$ cat src/rtl/decoder_scan.sv
// Registered SEL_W-to-2^SEL_W one-hot decoder: DIRECT decodes a handshaked index, SCAN steps
// through all outputs with a programmable dwell. One cycle latency; sel_ready only in DIRECT.
module decoder_scan #(
  parameter int SEL_W      = 3,
  parameter int DWELL_W    = 8,
  parameter int ACTIVE_LOW = 0
) (
  input  logic                    clk,
  input  logic                    rst_n,
  input  logic                    enable,
  input  logic                    mode,
  input  logic [SEL_W-1:0]        sel,
  input  logic                    sel_valid,
  output logic                    sel_ready,
  input  logic [DWELL_W-1:0]      dwell,
  output logic [(1<<SEL_W)-1:0]   out,
  output logic [SEL_W-1:0]        cur_idx,
  output logic                    wrap
);

  localparam int OUT_W = 1 << SEL_W;
  localparam logic [OUT_W-1:0] INACTIVE = (ACTIVE_LOW != 0) ? {OUT_W{1'b1}} : {OUT_W{1'b0}};

  typedef enum logic [1:0] {IDLE, DIRECT, SCAN} state_t;

  state_t             state, state_n;
  logic [SEL_W-1:0]   idx_n;
  logic [DWELL_W-1:0] dcnt, dcnt_n;
  logic               wrap_n;
  logic [OUT_W-1:0]   out_n;

  function automatic logic [OUT_W-1:0] decode(input logic [SEL_W-1:0] idx);
    logic [OUT_W-1:0] d;
    d      = '0;
    d[idx] = 1'b1;
    return d ^ INACTIVE;
  endfunction

  // Handshake is qualified by the registered state, so a same-cycle mode change cannot open it.
  assign sel_ready = (state == DIRECT);

  always_comb begin
    state_n = state;
    idx_n   = cur_idx;
    dcnt_n  = dcnt;
    wrap_n  = 1'b0;
    if (!enable) begin
      state_n = IDLE;
      dcnt_n  = '0;
    end else begin
      case (state)
        IDLE: begin
          state_n = mode ? SCAN : DIRECT;
          dcnt_n  = '0;
        end
        DIRECT: begin
          if (sel_valid) idx_n = sel;
          if (mode) begin
            state_n = SCAN;
            dcnt_n  = '0;
          end
        end
        SCAN: begin
          if (!mode) begin
            state_n = DIRECT;
            dcnt_n  = '0;
          end else if (dcnt == dwell) begin
            dcnt_n = '0;
            idx_n  = cur_idx + SEL_W'(1);
            wrap_n = &cur_idx;
          end else begin
            dcnt_n = dcnt + DWELL_W'(1);
          end
        end
        default: state_n = IDLE;
      endcase
    end
    out_n = (state_n == IDLE) ? INACTIVE : decode(idx_n);
  end

  always_ff @(posedge clk or negedge rst_n) begin
    if (!rst_n) begin
      state   <= IDLE;
      cur_idx <= '0;
      dcnt    <= '0;
      wrap    <= 1'b0;
      out     <= INACTIVE;
    end else begin
      state   <= state_n;
      cur_idx <= idx_n;
      dcnt    <= dcnt_n;
      wrap    <= wrap_n;
      out     <= out_n;
    end
  end

endmodule

$ cat config.mk
export PLATFORM = asap7
export DESIGN_NAME = decoder_scan
export DESIGN_NICKNAME = d
export VERILOG_FILES = /design/src/rtl/decoder_scan.sv
export SDC_FILE = /design/constraint.sdc
export NUM_CORES = 1
export LEC_CHECK = 0
export BUFFER_PORTS_ARGS = -buffer_cell BUFx3_ASAP7_75t_R
export CAP_MARGIN = 15
export CORE_ASPECT_RATIO = 0.75
export CORE_MARGIN = 1.5
export CORE_UTILIZATION = 45
export CORNER = WC
export DETAILED_ROUTE_END_ITERATION = 6
export GPL_ROUTABILITY_DRIVEN = 0
export PLACE_DENSITY = 0.65
export SLEW_MARGIN = 40
export SYNTH_ARGS = -nofsm -noshare
export SYNTH_HDL_FRONTEND = slang
export SYNTH_SLANG_ARGS = --single-unit
$ cat constraint.sdc
# times in ps, capacitances in fF
create_clock -name clk -period 1005 [get_ports clk]
set_input_delay 50.25 -clock clk [delete_from_list [all_inputs] [get_ports clk]]
set_output_delay 50.25 -clock clk [all_outputs]
set_load 0.5 [all_outputs]
==> results of run 1 <==
-- timing repair --
action / 4_1_cts / 5_1_grt
setup buffers: 0 / 0
hold endpoints to repair: 23 / 0
hold buffers: 3 / 0
-- metrics by stage --
step | setup slack [ps] | area [sq um] | hold slack, ps | instances | utilization
2_1_floorplan | 542 | 20.9 | 22.0 | 161 | -
5_1_grt | 485 | 24.8 | 4.97 | 233 | 0.600
6_report | 499 | 24.8 | 9.46 | 233 | 0.600
3_5_place_dp | 510 | 24.3 | 68.1 | 226 | 0.588
4_1_cts | 498 | 24.8 | 7.03 | 233 | 0.600
3_3_place_gp | 510 | 24.3 | 67.7 | 226 | 0.588
-- final cells by class --
| class | count | area [sq um] | share of cell area |
|---|---|---|---|
| Inverter | 21 | 1.02 | 0.0411 |
| Timing Repair Buffer | 31 | 2.67 | 0.107 |
| Clock inverter | 1 | 0.0729 | 0.00293 |
| Clock buffer | 3 | 0.219 | 0.00880 |
| Multi-Input combinational cell | 93 | 10.4 | 0.418 |
| Tie cell | 22 | 0.962 | 0.0387 |
| Sequential cell | 22 | 8.34 | 0.336 |
| Tap cell | 40 | 1.17 | 0.0469 |
-- layout by cell type (no fill, tap or decap), drive strengths merged --
master      n
NOR2        5
XNOR2       1
INV        22
AOI21       1
AO21        8
OR4         1
AO32        1
AND2       10
OAI21       4
AO22        1
OR3         4
OA211       3
XOR2       10
OA21        8
OR2         2
TIEHI      22
NAND2       8
BUF        34
OR5         4
AOI211      1
AND5        2
AND3       16
DFFASRHQN  22
NAND3       1
AOI221      2
-- worst max path at each step --
stage | from | to | slack, ps | depth (start not counted)
3_5_place_dp | state[0] | out[2] | 510 | 6
3_3_place_gp | state[0] | out[6] | 510 | 6
2_1_floorplan | dcnt[1] | out[4] | 542 | 7
6_report | state[0] | out[3] | 499 | 6
4_1_cts | state[0] | out[3] | 498 | 6
5_1_grt | state[0] | out[3] | 485 | 6
-- metal layers --
layer | up-vias | track usage
M1 | 552 | -
M2 | 816 | 0.132
M3 | 98 | 0.0919
M4 | 15 | 0.0236
M5 | 0 | 0.0143
M6 | 0 | 0
M7 | - | 0
-- registers in the layout, indices dropped and copies added (netlist names) --
name and flops:
dcnt 8, out 8, cur_idx 3, state 2, wrap 1
-- power by group --
part	switching (uW)	internal, uW	total [uW]
Clock	6.63	2.79	9.42
Combinational	7.48	7.45	15.1
Sequential	1.49	15.0	16.5
Total	15.6	25.2	41.1
-- worst max-delay path: stages, from the launching register on --
cell	delay, ps
DFFASRHQNx1	132
INVx1	48
OR5x1	78
OR5x1	75
OA211x2	63
NOR2x1	35
AND3x2	48
-- cell families (layout without fill, tap and decap cells) --
logic type / count (synthesis) / in the layout
xor gates and xnor gates: 11 / 11
other: 1 / 22
buffers and inverters: 24 / 56
AOI/OAI and AO/OA: 29 / 29
DFF: 22 / 22
and+or+nand+nor: 53 / 53
==> flow_metrics.py, run 1 <==
metrics = {
    "status": {
        "status": "complete, no violations",
    },
    "die": {
        "coreArea_sq_um": 41.4,
        "start_util": 0.483,
        "rows": 20,
        "die_width_microns": 10.7,
        "die-area_sq_um": 93.9,
        "ios": 29,
        "die_h_microns": 8.78,
    },
    "finish": {
        "nets": 210,
        "num_antenna_cells": 0,
        "drive_above_1_share": 0.415,
        "area_delta_synth_final_pct": 24.1,
        "fill_cells": 226,
    },
    "place": {
        "io_buffers": 28,
        "place_hpwl_microns": 310,
    },
    "clock_tree": {
        "cts.sinks": 22,
        "cts.repair.resized": 0,
        "cts_max_level": 1,
        "insertion_delay_ps": 74,
        "clockRootBuffer": "BUFx2",
        "numCtsBuffers": 3,
        "cts_tree": "built",
        "clk_pin_slew_worst_paths_ps": 64,
        "clk_path_buf_depth": 2,
    },
    "grt": {
        "grt_max_degree": 23,
        "grt_usage": 0.0530,
        "grt_pass1_vias": 1369,
        "grt_first_pass_wirelength_microns": 652,
        "grt_overflow": 0,
    },
    "synth": {
        "synth_largest_area_cell": "DFFASRHQNx1",
        "yosysSeqAreaShare": 0.417,
        "avgSynthCellArea_sq_um": 0.143,
        "ys_seq_elements": 22,
        "synth_compound_area_frac": 0.164,
        "ys_warn_count": 1,
        "ys_types": 32,
        "syn_inst": 140,
        "synth_top_area_frac": 0.417,
        "yosysMostFrequentCell": "DFFASRHQNx1",
        "synth_top_cells_by_count": "22 x DFFASRHQNx1, 16 x INVx1, 9 x AND2x2, 9 x AND3x2",
        "synthXorXnorAreaFrac": 0.0910,
        "synth_fa_ha_area_frac": 0,
        "synth_area_sq_um": 20.0,
        "ys.flop_type": "DFFASRHQNx1",
        "synth_top_cells_by_area": "DFFASRHQNx1 42%, XOR2x2 5.6%, AND3x2 4.6%",
        "synth_comb_area_leader": "simple AND/OR/NAND/NOR gates",
        "yosys.area_share.simple": 0.264,
        "async_flop_share": 1.00,
    },
    "pwr": {
        "leakage_uw": 0.261,
        "power.density_mw_per_mm2": 1650,
        "peakVddDrop_mv": 0.524,
        "p_total_uw": 41.1,
    },
    "timing": {
        "hold_viol": 0,
        "grt_setup_unrepaired": "no",
        "fin_crit_ps": 506,
        "worst_pin_slew_ps": 151,
        "slew-limit-headroom": 0.528,
        "slew_violations": 0,
        "max_freq_mhz": 1980,
        "setup_viol": 0,
        "fin_setup_tns_ps": 0,
        "period_share": 0.503,
        "clock_skew_ps": 7.89,
    },
    "run": {
        "max_cap_viol_count": 0,
    },
    "setup_path": {
        "crit_arrival_ps": 553,
        "r2r_end": "out[3]",
        "crit_type": "register to register",
        "required_ps": 1053,
        "reg2reg_slack_ps": 499,
        "r2r_start": "state[0]",
        "r2r_cells": 6,
        "start_kind": "register",
        "cp_max_fo": 8,
        "cp-end-kind": "register",
    },
    "detailed_routing": {
        "dr_wl_m4_microns": 40,
        "antenna_left": 0,
        "first_pass_iters": 3,
        "routed_wl_microns": 397,
        "vias_per_cell": 6.36,
        "wl_m3_microns": 174,
        "wl_per_cell_microns": 1.70,
        "dr.first_iter.drc_count": 34,
        "vias": 1481,
        "wl_m2_microns": 167,
        "routed.top_layer": "M5",
        "drc": 0,
    },
    "worst_hold_path": {
        "hold_depth": 3,
        "hp-start": "mode",
        "min_path_type": "input pin to register",
        "min_to": "state[0]",
    },
}
Note: power is estimated with default switching activity, not from simulation.
==> inputs of run 2 (changes only) <==
==> constraint.sdc (replaced) <==
# times in ps, capacitances in fF
create_clock -name clk -period 473 [get_ports clk]
set_input_delay 23.65 -clock clk [delete_from_list [all_inputs] [get_ports clk]]
set_output_delay 23.65 -clock clk [all_outputs]
set_load 0.5 [all_outputs]
==> run 2 against run 1 <==
  * Clock power up 110%
  * Sequential power is 110% higher
  * Register-to-register slack got worse by 490 ps
  * Utilization is 4.4 points higher
  * Clock skew down 0.98 ps
  * Fmax is 9.1% higher
  * Global-route usage is 0.39 points higher
  * Sequential cell count unchanged
  * Die area unchanged
  * Critical path type unchanged
  * Count of clock-buffer cells in the layout unchanged
==> flow_metrics.py, run 2 (synthesized netlist as in run 1, its figures left out) <==
metrics = {
    "clock_tree": {
        "clockRootBuffer": "BUFx2",
        "cts_max_level": 1,
        "insertion_delay_ps": 72,
        "clk_pin_slew_worst_paths_ps": 62,
        "clk_path_buf_depth": 2,
        "numCtsBuffers": 3,
        "cts.sinks": 22,
        "cts_tree": "built",
    },
    "setup_path": {
        "slowest_delay_ps": 123,
        "crit_type": "register to register",
        "crit_arrival_ps": 512,
        "required_ps": 521,
        "cp-end-kind": "register",
        "cp_max_fo": 4,
        "cp_cell_sequence": "XOR2x2 > AND3x1 > AND5x1 > OA211x2 > OA211x2 > AND3x2",
        "critical_path.most_common_cell": "OA211x2",
        "reg2reg_slack_ps": 10,
        "cp_slowest_cell": "DFFASRHQNx1",
        "start_kind": "register",
    },
    "finish": {
        "top_regs": "dcnt: 8 flops, out: 8 flops, cur_idx: 3 flops",
        "drive_above_1_share": 0.477,
        "num_antenna_cells": 0,
        "area_delta_synth_final_pct": 33.2,
        "final_cells": 254,
        "final_cell_mix": "29 x BUFx3, 26 x BUFx2, 22 x DFFASRHQNx1, 22 x TIEHIx1, 16 x INVx1",
        "layout_commonest_cell": "BUFx3",
        "nets": 231,
    },
    "pwr": {
        "pwr-share-comb": 0.401,
        "power_frac_clock": 0.219,
        "p_sw_frac": 0.380,
        "peakVddDrop_mv": 1.52,
        "p_seq_frac": 0.380,
        "power.switching_uw": 34.5,
        "leakage_uw": 0.295,
        "intPower_uw": 56.1,
        "power.density_mw_per_mm2": 3410,
    },
    "detailed_routing": {
        "dr_wl_m4_microns": 42,
        "vias": 1521,
        "wl_per_cell_microns": 1.64,
        "antenna_left": 0,
        "wl_m3_microns": 195,
        "vias_per_cell": 5.99,
        "first_pass_iters": 2,
        "wl_m2_microns": 165,
        "routed.top_layer": "M5",
        "dr.first_iter.drc_count": 22,
        "routed_wl_microns": 417,
        "drc": 0,
    },
    "die": {
        "coreArea_sq_um": 41.4,
        "die_h_microns": 8.78,
        "die-area_sq_um": 93.9,
        "rows": 20,
        "ios": 29,
        "start_util": 0.483,
        "die_width_microns": 10.7,
    },
    "grt": {
        "grt_pass1_vias": 1421,
        "grt_overflow": 0,
        "grt_usage": 0.0570,
        "grt_first_pass_wirelength_microns": 682,
        "grt_max_degree": 23,
    },
    "place": {
        "io_buffers": 28,
        "place_hpwl_microns": 335,
        "dp_cells": 240,
        "place_ws_ps": 10.6,
    },
    "timing": {
        "slew_violations": 0,
        "fin_crit_ps": 463,
        "fin_setup_tns_ps": 0,
        "grt_setup_unrepaired": "yes",
        "setup_viol": 0,
        "max_freq_mhz": 2160,
        "worst_pin_slew_ps": 148,
        "setup_ws_ps": 9.61,
        "slew-limit-headroom": 0.537,
        "clock_skew_ps": 6.91,
        "hold_viol": 0,
        "period_share": 0.980,
    },
    "run": {
        "max_cap_viol_count": 0,
    },
    "status": {
        "status": "complete, no violations",
    },
    "worst_hold_path": {
        "min_path_type": "input pin to asynchronous set/reset pin",
    },
}
run 2: final cells by class:
class                   instances  area, sq um
clock inverters                 1       0.0729
well taps                      40         1.17
multi-input cells              93         10.7
fillers                       231         14.7
clock buffers                   3        0.219
repair buffers                 52         4.21
flip-flops and latches         22         8.34
inverters                      21         1.02
tie cells                      22        0.962
run 2: stage by stage:
stage	power, uW	instance area, sq um	utilization	hold WS (ps)
6_report	90.9	26.7	0.644	4.69
5_1_grt	94.6	26.7	0.644	5.19
4_1_cts	88.9	25.9	0.626	5.64
3_5_place_dp	69.1	25.4	0.612	41.1
3_3_place_gp	68.7	25.4	0.612	40.7
2_1_floorplan	57.1	20.9	-	-4.60
run 2: final timing paths:
check                           start          to  cells after the start
max                          state[0]      out[1]                      6
min                             rst_n  cur_idx[1]                      3
max reg2reg                  state[0]      out[1]                      6
min reg2reg                cur_idx[2]        wrap                      2
max in group asynchronous       rst_n        wrap                      3
min in group clk               enable        wrap                      3
run 2: power by group through the flow:
| stage | clock network, uW | logic [uW] | registers [uW] |
|---|---|---|---|
| after floorplan | 0 | 21.6 | 35.4 |
| after global placement | 0 | 33.2 | 35.4 |
| after detailed placement | 0 | 33.7 | 35.4 |
| after CTS | 20.1 | 34.3 | 34.5 |
| after global routing | 21.4 | 38.4 | 34.8 |
| final | 19.9 | 36.5 | 34.5 |
run 2: layer usage:
metal,track usage,up-vias
M7,0,-
M6,0,0
M5,0.0126,0
M4,0.0271,15
M3,0.105,89
M2,0.134,823
M1,-,594
run 2: what timing repair did:
| action | 4_1_cts | 5_1_grt |
|---|---|---|
| gates resized for setup | 0 | 4 |
| setup buffers | 0 | 6 |
| hold buffers | 4 | 0 |
| setup endpoints to repair | 0 | 7 |
| endpoints found under the hold margin | 24 | 0 |
run 2: worst max-delay path, delay by kind of cell (launching register included):
kind                      cells  cell delay (ps)
AOI/OAI and AO/OA             2              105
xor gates and xnor gates      1               66
DFF                           1              123
and+or+nand+nor               3              144
==> inputs of run 3 (changes only) <==
--- a/config.mk
+++ b/config.mk
@@ -14,6 +14,7 @@
 export DETAILED_ROUTE_END_ITERATION = 6
 export GPL_ROUTABILITY_DRIVEN = 0
 export PLACE_DENSITY = 0.65
+export RECOVER_POWER = 50
 export SLEW_MARGIN = 40
 export SYNTH_ARGS = -nofsm -noshare
 export SYNTH_HDL_FRONTEND = slang
==> run 3 against run 2 <==
  * Critical path depth did not move
  * Worst setup slack improved by 0.077 ps
  * Clock skew barely moved
  * Count of clock-buffer cells in the layout did not move
  * Global-route usage did not move
  * Highest routed layer unchanged
  * First-iteration DRC count did not move
  * Clock power barely moved
  * Combinational power barely moved
  * Final cell count did not move
  * Die area did not move
  * Final area fell by 0.16%
  * Power fell by 0.13%
==> flow_metrics.py, run 3 (synthesized netlist as in run 1, its figures left out) <==
metrics = {
    "worst_hold_path": {
        "min_to": "wrap",
        "hold_depth": 3,
        "min_path_type": "input pin to register",
        "hp-start": "enable",
    },
    "setup_path": {
        "required_ps": 521,
        "cp-end-kind": "register",
        "r2r_start": "state[0]",
        "r2r_cells": 6,
        "start_kind": "register",
        "cp_slowest_cell": "DFFASRHQNx1",
        "reg2reg_slack_ps": 10,
        "critical_path.most_common_cell": "OA211x2",
        "crit_arrival_ps": 512,
        "cp_max_fo": 4,
        "crit_type": "register to register",
        "slowest_delay_ps": 123,
        "path_buf_inv": 0,
        "cp_cell_sequence": "XOR2x2 > AND3x1 > AND5x1 > OA211x2 > OA211x2 > AND3x2",
        "cp_top_family": "simple AND/OR/NAND/NOR gates",
        "r2r_end": "out[1]",
    },
    "place": {
        "io_buffers": 28,
        "placed_area_sq_um": 25.4,
        "place_hpwl_microns": 335,
    },
    "detailed_routing": {
        "antenna_left": 0,
        "wl_per_cell_microns": 1.65,
        "routed_wl_microns": 418,
        "drc": 0,
        "first_pass_iters": 2,
        "dr.first_iter.drc_count": 22,
        "vias": 1521,
        "vias_per_cell": 5.99,
    },
    "pwr": {
        "power.density_mw_per_mm2": 3410,
        "peakVddDrop_mv": 1.52,
        "leakage_uw": 0.292,
    },
    "finish": {
        "nets": 231,
        "num_antenna_cells": 0,
        "area_delta_synth_final_pct": 33.0,
        "top_regs": "dcnt: 8 flops, out: 8 flops, cur_idx: 3 flops",
        "drive_above_1_share": 0.477,
        "layout_commonest_cell": "BUFx2",
        "design_area_sq_um": 26.6,
        "final_cell_mix": "29 x BUFx2, 26 x BUFx3, 22 x DFFASRHQNx1, 22 x TIEHIx1, 16 x INVx1",
    },
    "clock_tree": {
        "cts_tree": "built",
        "clk_pin_slew_worst_paths_ps": 63,
        "insertion_delay_ps": 73,
        "numCtsBuffers": 3,
        "cts.sinks": 22,
        "cts_max_level": 1,
        "clk_path_buf_depth": 2,
        "clockRootBuffer": "BUFx2",
    },
    "timing": {
        "clock_skew_ps": 6.90,
        "fin_crit_ps": 463,
        "grt_setup_unrepaired": "yes",
        "period_share": 0.980,
        "setup_viol": 0,
        "hold_viol": 0,
        "slew-limit-headroom": 0.537,
        "worst_pin_slew_ps": 148,
        "max_freq_mhz": 2160,
        "slew_violations": 0,
        "whs_ps": 6.54,
    },
    "grt": {
        "grt_first_pass_wirelength_microns": 682,
        "grt_overflow": 0,
        "grt_max_degree": 23,
        "grt_pass1_vias": 1421,
        "grt_usage": 0.0570,
    },
    "run": {
        "max_cap_viol_count": 0,
    },
    "die": {
        "ios": 29,
        "rows": 20,
        "die-area_sq_um": 93.9,
        "coreArea_sq_um": 41.4,
        "start_util": 0.483,
        "die_width_microns": 10.7,
        "die_h_microns": 8.78,
    },
    "status": {
        "status": "complete, no violations",
    },
}
run 3: changes by cell type in the layout (fill, tap and decap cells not counted):
cell | previous run | this run
BUFx2 | 26 | 29
BUFx3 | 29 | 26
run 3: how the worst max path moves through the flow:
| stage | slack (ps) | end | cells past startpoint | startpoint |
|---|---|---|---|---|
| after floorplan | 10 | out[4] | 7 | dcnt[1] |
| after global placement | 17 | out[4] | 7 | dcnt[7] |
| after detailed placement | 11 | out[6] | 7 | dcnt[6] |
| after CTS | 1 | out[6] | 7 | dcnt[6] |
| after global routing | -0.5 | out[6] | 7 | dcnt[6] |
| final | 10 | out[1] | 6 | state[0] |
run 3: tightest hold or removal path, stage by stage:
cell,delay (ps)
BUFx3,29
AND3x1,34
AND3x1,27
run 3: report_power, final:
| part | total (uW) | switching, uW | internal, uW | leakage, uW |
|---|---|---|---|---|
| combinational | 36.4 | 17.9 | 18.2 | 0.246 |
| sequential | 34.5 | 2.66 | 31.8 | 0.0427 |
| clock | 19.9 | 14.0 | 5.91 | 0.00389 |
run 3: per-layer routing:
metal	wire, microns	vias to the layer above	global-route usage	share of wire
M3	195	89	0.105	0.47
M1	-	594	-	-
M5	14	0	0.0126	0.033
M7	0	-	0	0
M2	165	823	0.134	0.39
M6	0	0	0	0
M4	42	15	0.0271	0.10
run 3: timing repair:
action                                  4_1_cts  5_1_grt
endpoints found under the setup margin        0        7
setup buffers                                 0        6
hold buffers                                  4        0
hold endpoints to repair                     24        0
resized for setup                             0        4
run 3: cell type report:
type / count / area (sq um)
clock buffers: 3 / 0.219
inverters: 21 / 1.02
tie cells: 22 / 0.962
well taps: 40 / 1.17
clock inverters: 1 / 0.0729
fillers: 234 / 14.8
multi-input cells: 93 / 10.7
flip-flops and latches: 22 / 8.34
repair buffers: 52 / 4.17
run 3: metrics by stage:
stage,power (uW),TNS [ps],std cells,worst slack [ps],utilization
after floorplan,57.1,0,161,9.70,-
after global placement,68.7,0,240,16.6,0.612
after detailed placement,69.1,0,240,10.6,0.612
after CTS,88.9,0,248,1.27,0.626
after global routing,94.5,-0.517,254,-0.517,0.643
final,90.8,0,254,9.69,0.643
